--- src/rtl/encode_seq_if.sv ---
// Request/response bundle for the sequential priority encoder.
// The master modport is the encoder side; slave is the request source / consumer side.
interface encode_seq_if #(
    parameter int N = 4
);
    localparam int W = (N > 1) ? $clog2(N) : 1;

    logic [N-1:0] req;
    logic         out_ready;
    logic         out_valid;
    logic [W-1:0] out_code;
    logic [N-1:0] pending;
    logic         idle;

    modport master (
        input  req,
        input  out_ready,
        output out_valid,
        output out_code,
        output pending,
        output idle
    );

    modport slave (
        output req,
        output out_ready,
        input  out_valid,
        input  out_code,
        input  pending,
        input  idle
    );
endinterface

--- src/rtl/encode_seq.sv ---
// Sequential priority encoder: merges request strobes into a pending set and issues
// one binary index per transfer, highest index first. Optional ENCODE_OVF_EN adds a sticky lost-request flag.
module encode_seq #(
    parameter int N = 4
) (
    input  logic          clk,
    input  logic          rst_n,
    encode_seq_if.master  bus
`ifdef ENCODE_OVF_EN
    ,
    output logic          ovf
`endif
);
    localparam int W = (N > 1) ? $clog2(N) : 1;

    logic         out_valid_q, out_valid_d;
    logic [W-1:0] out_code_q,  out_code_d;
    logic [N-1:0] pending_q,   pending_d;

    logic [N-1:0] eff;
    logic [N-1:0] top_onehot;
    logic [W-1:0] top_idx;
    logic         eff_any;
    logic         slot_free;

    assign eff       = pending_q | bus.req;
    assign eff_any   = |eff;
    assign slot_free = !out_valid_q || bus.out_ready;

    // Later iterations overwrite earlier ones, so the highest set bit wins.
    always_comb begin
        top_idx = '0;
        for (int i = 0; i < N; i++) begin
            if (eff[i]) begin
                top_idx = W'(i);
            end
        end
    end

    assign top_onehot = N'(1) << top_idx;

    always_comb begin
        out_valid_d = out_valid_q;
        out_code_d  = out_code_q;
        pending_d   = eff;
        if (slot_free) begin
            if (eff_any) begin
                out_valid_d = 1'b1;
                out_code_d  = top_idx;
                pending_d   = eff & ~top_onehot;
            end else begin
                out_valid_d = 1'b0;
                pending_d   = '0;
            end
        end
    end

    always_ff @(posedge clk) begin
        if (!rst_n) begin
            out_valid_q <= 1'b0;
            out_code_q  <= '0;
            pending_q   <= '0;
        end else begin
            out_valid_q <= out_valid_d;
            out_code_q  <= out_code_d;
            pending_q   <= pending_d;
        end
    end

`ifdef ENCODE_OVF_EN
    logic ovf_q, ovf_d;

    // A strobe on a bit that is already waiting merges away; remember that it happened.
    always_comb begin
        ovf_d = ovf_q | (|(bus.req & pending_q));
    end

    always_ff @(posedge clk) begin
        if (!rst_n) begin
            ovf_q <= 1'b0;
        end else begin
            ovf_q <= ovf_d;
        end
    end

    assign ovf = ovf_q;
`endif

    assign bus.out_valid = out_valid_q;
    assign bus.out_code  = out_code_q;
    assign bus.pending   = pending_q;
    assign bus.idle      = !out_valid_q && (pending_q == '0);
endmodule

--- src/flat_wrapper.sv ---
// flat-port wrapper written by rule: the top's interface ports become plain ports
module encode_seq_flat 
#(
    parameter int N = 4
)
  (clk, rst_n, bus_req, bus_out_ready, bus_out_valid, bus_out_code, bus_pending, bus_idle);
  encode_seq_if #(.N(N)) bus_i ();
  input  logic clk;
  input  logic rst_n;
  input wire logic [$bits(bus_i.req)-1:0] bus_req;
  input wire logic [$bits(bus_i.out_ready)-1:0] bus_out_ready;
  output wire logic [$bits(bus_i.out_valid)-1:0] bus_out_valid;
  output wire logic [$bits(bus_i.out_code)-1:0] bus_out_code;
  output wire logic [$bits(bus_i.pending)-1:0] bus_pending;
  output wire logic [$bits(bus_i.idle)-1:0] bus_idle;
  assign bus_i.req = bus_req;
  assign bus_i.out_ready = bus_out_ready;
  assign bus_out_valid = bus_i.out_valid;
  assign bus_out_code = bus_i.out_code;
  assign bus_pending = bus_i.pending;
  assign bus_idle = bus_i.idle;
  encode_seq #(.N(N)) u_core (.clk(clk), .rst_n(rst_n), .bus(bus_i));
endmodule
--- config.mk ---
export PLATFORM = ihp-sg13g2
export DESIGN_NAME = encode_seq_flat
export DESIGN_NICKNAME = d
export VERILOG_FILES = /design/src/rtl/encode_seq_if.sv /design/src/rtl/encode_seq.sv /design/src/flat_wrapper.sv
export SDC_FILE = /design/constraint.sdc
export NUM_CORES = 1
export LEC_CHECK = 0
export BUFFER_PORTS_ARGS = -buffer_cell sg13g2_buf_2
export CAP_MARGIN = 5
export CORE_AREA = 20 20 83 86
export CTS_CLUSTER_SIZE = 6
export DETAILED_ROUTE_END_ITERATION = 16
export DIE_AREA = 0 0 103 106
export PLACE_DENSITY = 0.32
export SYNTH_ARGS = -nofsm -noshare
export SYNTH_HDL_FRONTEND = slang
export SYNTH_SLANG_ARGS = --single-unit
export TNS_END_PERCENT = 30
--- constraint.sdc ---
create_clock -name clk -period 0.9 [get_ports clk]
set_clock_uncertainty 0.15 [all_clocks]
set_input_delay 0.135 -clock clk [delete_from_list [all_inputs] [get_ports clk]]
set_output_delay 0.135 -clock clk [all_outputs]
set_load 0.05 [all_outputs]
Word-level counts from Yosys, hierarchy flattened. Index checks and enable logic that the tools add are counted.

Bits in registers: 7. Bits in latches: 0. Memory bits (writable): 0. ROM bits: 0. Input bits: 7. Output and inout bits: 8. Word-level logic and storage cells: 19. Memories: 0.

Add/sub/neg operators: 0. Multiply operators: 0. Div/mod/pow operators: 0. Magnitude comparators: 0. Eq/ne operators: 0. Shift operators: 1. Multiplexer cells: 6. Bitwise operators: 3. Reduce and logical (&&, ||, !) cells: 6.

Operators with widths (number): 4-bit 2-to-1 mux (2); 4-bit AND (1); 4-bit zero test (1); 2-bit 2-to-1 mux (2); 4-bit inverter (1); 4-bit OR (1); 4-bit OR reduction (1); 1-bit by 2-bit left shift with 4-bit output, first input constant (1); 1-bit 2-to-1 mux (2); 2-bit AND reduction (1); 1-bit logical AND (1); 1-bit zero test (1); 1-bit logical OR (1).

Logic depth before layout (Yosys ltp). Gate-level depths: netlist (run 1).

Word-level depth: 9. Depth in mapped cells: 3. Depth with buffers taken out: 3.

Least setup slack after synthesis (run 1). No wires, ideal clock.

Path kind: register to output. Start point: register u_core.pending_q[1] (netlist: u_core.bus.pending[1]). End point: output bus_idle. Arrival time: 0.859 ns. Required time: 0.615 ns. Setup slack: -0.244 ns. Stages on the path, launching flop included: 3. Path buffers: 0. Path through: dfrbpq_1 -> nor4_1 -> nor2b_1.

Word-level cells in the longest chain between the ends: 2.

Ends and longest elaborated chain: start: declaration (line encode_seq.sv:18) `logic [N-1:0] pending_q, pending_d;`; start signal: assignment (line encode_seq.sv:66) `pending_q <= pending_d;`; 4-bit zero test (line encode_seq.sv:92) `assign bus.idle = !out_valid_q && (pending_q == '0);`; 1-bit logical AND (line encode_seq.sv:92); end: declaration (line flat_wrapper.sv:15) `output wire logic [$bits(bus_i.idle)-1:0] bus_idle;`.

No other way between the ends.

Worst setup path after layout (run 1).
Start point: register u_core.pending_q[3] (netlist: u_core.bus.pending[3]). End point: output bus_idle.

Same word-level chain as after synthesis.

==> results of run 1 <==
-- cell usage after synthesis (all sizes together) --
| cell type | count |
|---|---|
| nor2 | 4 |
| and2 | 1 |
| nor2b | 2 |
| a21o | 1 |
| nor3 | 2 |
| or2 | 2 |
| a21oi | 3 |
| nand2 | 3 |
| nand2b | 1 |
| or4 | 2 |
| dfrbpq | 7 |
| a221oi | 1 |
| nor4 | 2 |
| o21ai | 2 |
| inv | 2 |
| tiehi | 1 |
-- logic make-up (layout without fill, tap and decap cells) --
logic type / count (synthesis) / in the layout / share of synthesized area, %
other cells: 1 / 7 / 1.18
buf+inv: 2 / 30 / 1.78
simple gates: 19 / 19 / 29.3
flops: 7 / 7 / 55.9
compound gates: 7 / 7 / 11.8
-- power by group through the flow --
stage | logic, uW | registers (uW) | clock network (uW)
2_1_floorplan | 45.5 | 495 | 0
3_3_place_gp | 128 | 462 | 0
3_5_place_dp | 126 | 462 | 0
4_1_cts | 138 | 455 | 160
5_1_grt | 153 | 456 | 167
6_report | 140 | 455 | 146
-- state kept, by name, summed over array words and instances, names as in the netlist --
name,flops
u_core.bus.out_valid,1
u_core.bus.out_code,2
u_core.bus.pending,4
-- through the flow --
stage	instances	instance area (um2)	hold slack, ns	utilization (%)
2_1_floorplan	42	680	0.0667	-
3_3_place_gp	62	853	0.153	22.6
3_5_place_dp	62	853	0.143	22.6
4_1_cts	69	931	0.0601	24.7
5_1_grt	70	956	0.0646	25.3
6_report	70	956	0.0580	25.3
-- worst max path at each step --
stage	to
after floorplan	bus_idle
after global placement	u_core.bus.out_code[0]$_SDFFE_PN0P_
after detailed placement	u_core.bus.out_code[0]$_SDFFE_PN0P_
after CTS	bus_idle
after global routing	bus_idle
final	bus_idle
-- layout make-up --
| type | instances | area, um2 |
|---|---|---|
| Fill cell | 283 | 2820 |
| Clock buffer | 3 | 27.2 |
| Sequential cell | 7 | 352 |
| Inverter | 2 | 10.9 |
| Clock inverter | 1 | 5.44 |
| Timing Repair Buffer | 24 | 243 |
| Multi-Input combinational cell | 26 | 267 |
| Tie cell | 7 | 50.8 |
-- metal layers --
layer	global-route usage (%)	vias to the layer above	share of wire, %
Metal1	-	194	-
Metal2	4.92	118	54
Metal3	3.85	0	46
Metal4	0	0	0
Metal5	0	-	0
-- tightest hold or removal path, delay by kind of cell --
kind          cells  cell delay [ns]
simple gates      2             0.13
buf+inv           1             0.06
-- what timing repair did --
action / CTS / global route
setup endpoints to repair: 2 / 9
endpoints found under the hold margin: 2 / 0
hold buffers: 1 / 0
resized for setup: 2 / 4
setup buffers: 2 / 1
pin swaps: 3 / 3
==> flow_summary.toml, run 1 <==
[timing]
fmax_mhz = 993
timing_hold_violations_final = 0
fin_ws_ns = -0.107
setup_tns_ns = -0.441
drv_fanout = 0
worst_slew_pin_slew_ns = 0.125
period_share_pct = 112
drv_slew = 0
slew_headroom_pct = 95.0
rsz0062_at_grt = "true"
final.min_clock_period_ns = 1.01
setup_viol_count_final = 6

[floorplan]
core_mm2 = 0.00377
rows = 16
die_h_um = 106
initial_core_util_pct = 16.2
taps = 0
die_w_um = 103
ioPinCount = 15
die_area_mm2 = 0.0109

[global_route]
overflow = 0
grt_pass1_vias = 371
antenna_found_initial = 0
grt_pass1_wl_mm = 2.33
grt_max_degree = 6
track_usage_pct = 2.16

[final_layout]
syn_to_final_growth_pct = 55.9
final_layout_size_suffix_gt1_share_pct = 40.0
final_common_cell = "buf_2"
final_cell_mix = "buf_2, buf_1, tiehi"
nets = 78
antenna_cells = 0

[route]
vias = 312
routed_wl_mm = 1.47
route.metal4.wl_um = 0
dr_wl_metal3_um = 675
routedWlPerCell_um = 21.0
drc = 0
drtIter0Drc = 7
drt-pass1-iter-count = 2
wl_metal2_um = 798
viasPerCell = 4.46
ant_nets = 0

[min_path]
worstHoldStart = "bus_req[3]"
whs_path_depth = 3
min_to = "u_core.bus.pending[3]$_SDFF_PN0_"
hold_path.class = "input pin to flip-flop"

[clock_tree]
h-tree-depth = 1
cts_tree = "done"
root_buffer = "buf_2"
clk_latency_ns = 0.15
clockBufferDepth = 2
clkTransAtPathRegs_ns = 0.05
cts_sinks = 7
cts_buffers = 3

[setup_path]
r2r-start = "u_core.bus.pending[3]$_SDFF_PN0_"
crit_family = "simple AND/OR/NAND/NOR gates"
rr_worst_depth = 5
end_kind = "primary output"
crit_type = "flip-flop to primary output"
cp_num_buf_inv = 1
cpPeakStageDelay_ns = 0.20
crit_path_start_kind = "flip-flop"
critPathRequiredTime_ns = 0.61
slowest_stage = "dfrbpq_2"
crit_path_cell_trace = "nor4_2 > nor2b_2 > buf_8"
critical_path_depth = 3
crit_arrival_ns = 0.72
crit_fanout = 3
r2r_slack_ns = -0.09
startpoint = "u_core.bus.pending[3]$_SDFF_PN0_"
r2r_end = "u_core.bus.out_valid$_SDFFE_PN0P_"

[synth]
ys_seq_area_share_pct = 55.9
synthCells = 36
ys_warn_count = 1
synth_top_area_cell = "dfrbpq_1"
synth.top_cell.area_share_pct = 55.9
ys_seq_elements = 7
synth.area.top_cells = "dfrbpq_1, or4_1, a21oi_1"
synth_cell_types = 18
post_synth.cell_area_avg_um2 = 17.0
synth_area_um2 = 613

[power_and_ir_drop]
combPwrFrac_pct = 18.9
powerDensity_mw_per_mm2 = 776
pwr-share-clk_pct = 19.7
peakVddDrop_mv = 2.67
p_sw_uw = 167
power_frac_seq_pct = 61.3
p_leak_uw = 0.176
power.internal_uw = 574
total_power_uw = 742
switching_share_pct = 22.5

[job]
max_cap_viol_count = 0

[placement]
routabilityCongestion = 0.477
dpl.hpwl_mm = 1.26
port_buffers = 14
dp_worst_setup_slack_ns = -0.0491

[status]
violations = "negative setup slack"
status = "finished, violations left"
Power figures use the tool's default switching activity.
==> run 2, diff against run 1 <==
--- a/config.mk
+++ b/config.mk
@@ -8,6 +8,7 @@
 export BUFFER_PORTS_ARGS = -buffer_cell sg13g2_buf_2
 export CAP_MARGIN = 5
 export CORE_AREA = 20 20 83 86
+export CTS_BUF_LIST = sg13g2_buf_16
 export CTS_CLUSTER_SIZE = 6
 export DETAILED_ROUTE_END_ITERATION = 16
 export DIE_AREA = 0 0 103 106
==> run 2 against run 1 <==
  * The flow still finishes with violations (negative setup slack)
  * Global-route usage about the same
  * Register-to-register slack better by 0.08 ns
  * Cell count decreased by 2.9%
  * Largest power group is now clock
  * Highest routed layer unchanged
  * Count of clock-buffer cells in the layout did not move
==> flow_summary.toml, run 2 (synthesized netlist as in run 1, its figures left out) <==
[floorplan]
initial_core_util_pct = 16.2
die_area_mm2 = 0.0109
rows = 16
core_mm2 = 0.00377
ioPinCount = 15
die_w_um = 103
die_h_um = 106
taps = 0

[global_route]
track_usage_pct = 2.20
grt_max_degree = 6
grt_pass1_vias = 370
antenna_found_initial = 0
grt_pass1_wl_mm = 2.33
overflow = 0

[final_layout]
syn_to_final_growth_pct = 71.6
final_common_cell = "buf_2"
layout.cells.non_filler = 68
final_layout_size_suffix_gt1_share_pct = 44.1
largest_reg_flops = 4
final_cell_mix = "buf_2, tiehi, buf_1, dfrbpq_2"
antenna_cells = 0
nets = 76

[clock_tree]
h-tree-depth = 1
clkTransAtPathRegs_ns = 0.02
root_buffer = "buf_16"
cts_sinks = 7
cts_buffers = 3
clockBufferDepth = 2
cts_tree = "done"
clk_latency_ns = 0.12

[setup_path]
crit_path_cell_trace = "nor4_2 > nor2b_2 > buf_8"
cpPeakStageDelay_ns = 0.18
cp_num_buf_inv = 1
crit_fanout = 3
slowest_stage = "dfrbpq_2"
critical_path_depth = 3
crit_type = "flip-flop to primary output"
crit_path_start_kind = "flip-flop"
crit_family = "simple AND/OR/NAND/NOR gates"
critPathRequiredTime_ns = 0.61
rr_worst_depth = 5
end_kind = "primary output"
crit_arrival_ns = 0.68

[placement]
post-place-cells = 62
routabilityCongestion = 0.477
port_buffers = 14
dp_worst_setup_slack_ns = -0.0491
dpl.hpwl_mm = 1.26

[route]
viasPerCell = 4.56
routed_wl_mm = 1.48
ant_nets = 0
drtIter0Drc = 5
drc = 0
drt-pass1-iter-count = 2
routedWlPerCell_um = 21.8
vias = 310

[power_and_ir_drop]
peakVddDrop_mv = 2.88
p_leak_uw = 0.174
powerDensity_mw_per_mm2 = 1150

[status]
status = "finished, violations left"
violations = "negative setup slack"

[timing]
rsz0062_at_grt = "true"
timing_hold_violations_final = 0
slew_headroom_pct = 95.3
final.min_clock_period_ns = 0.963
fmax_mhz = 1040
drv_fanout = 0
fin_ws_ns = -0.0626
worst_slew_pin_slew_ns = 0.119
drv_slew = 0
period_share_pct = 107
setup_viol_count_final = 2

[job]
max_cap_viol_count = 0

[min_path]
whs_path_depth = 3
hold_path.class = "input pin to flip-flop"
==> run 2: final timing paths <==
| path | from | end | slack, ns |
|---|---|---|---|
| hold / removal | rst_n | u_core.bus.pending[0]$_SDFF_PN0_ | 0.03 |
| setup / recovery | u_core.bus.pending[3]$_SDFF_PN0_ | bus_idle | -0.06 |
| setup reg to reg | u_core.bus.pending[1]$_SDFF_PN0_ | u_core.bus.out_code[1]$_SDFFE_PN0P_ | -0.01 |
| hold reg to reg | u_core.bus.out_code[0]$_SDFFE_PN0P_ | u_core.bus.out_code[0]$_SDFFE_PN0P_ | 0.15 |
==> run 2: where the power goes <==
part | internal, uW | switching, uW
Sequential | 448 | 11.1
Clock | 487 | 124
Combinational | 59.5 | 81.2
Total | 995 | 216
==> run 2: cell type report <==
| type | instances | area, um2 |
|---|---|---|
| repair buffers | 22 | 220 |
| flip-flops and latches | 7 | 352 |
| clock buffers | 3 | 136 |
| tie cells | 7 | 50.8 |
| fillers | 273 | 2720 |
| inverters | 2 | 10.9 |
| multi-input cells | 26 | 278 |
| clock inverters | 1 | 5.44 |
==> run 2: what timing repair did <==
item                                    4_1_cts  5_1_grt
endpoints found under the setup margin        2        7
pin swaps                                     1        6
hold buffers                                  0        0
gates cloned                                  0        0
setup buffers                                 1        1
resized for setup                             4        3
==> run 2: worst reg2reg max path: stages (launching register included) <==
cell,delay (ns)
dfrbpq_2,0.19
buf_2,0.09
nor4_2,0.13
buf_2,0.11
o21ai_1,0.06
a21oi_1,0.06
==> run 2: per-stage QoR <==
step | total power (uW) | instance area [um2] | hold WS (ns) | TNS (ns) | util (%)
2_1_floorplan | 541 | 680 | 0.0667 | -0.0636 | -
3_3_place_gp | 591 | 853 | 0.153 | -0.0754 | 22.6
3_5_place_dp | 588 | 853 | 0.143 | -0.0491 | 22.6
4_1_cts | 1220 | 1030 | 0.0259 | -0.141 | 27.3
5_1_grt | 1250 | 1050 | 0.0374 | -0.319 | 27.9
6_report | 1210 | 1050 | 0.0275 | -0.0731 | 27.9
==> run 2: layer usage <==
layer	wire, um	track usage, %	vias to the layer above
Metal5	0	0	-
Metal2	794	4.92	117
Metal4	0	0	0
Metal3	686	3.98	0
Metal1	-	-	193
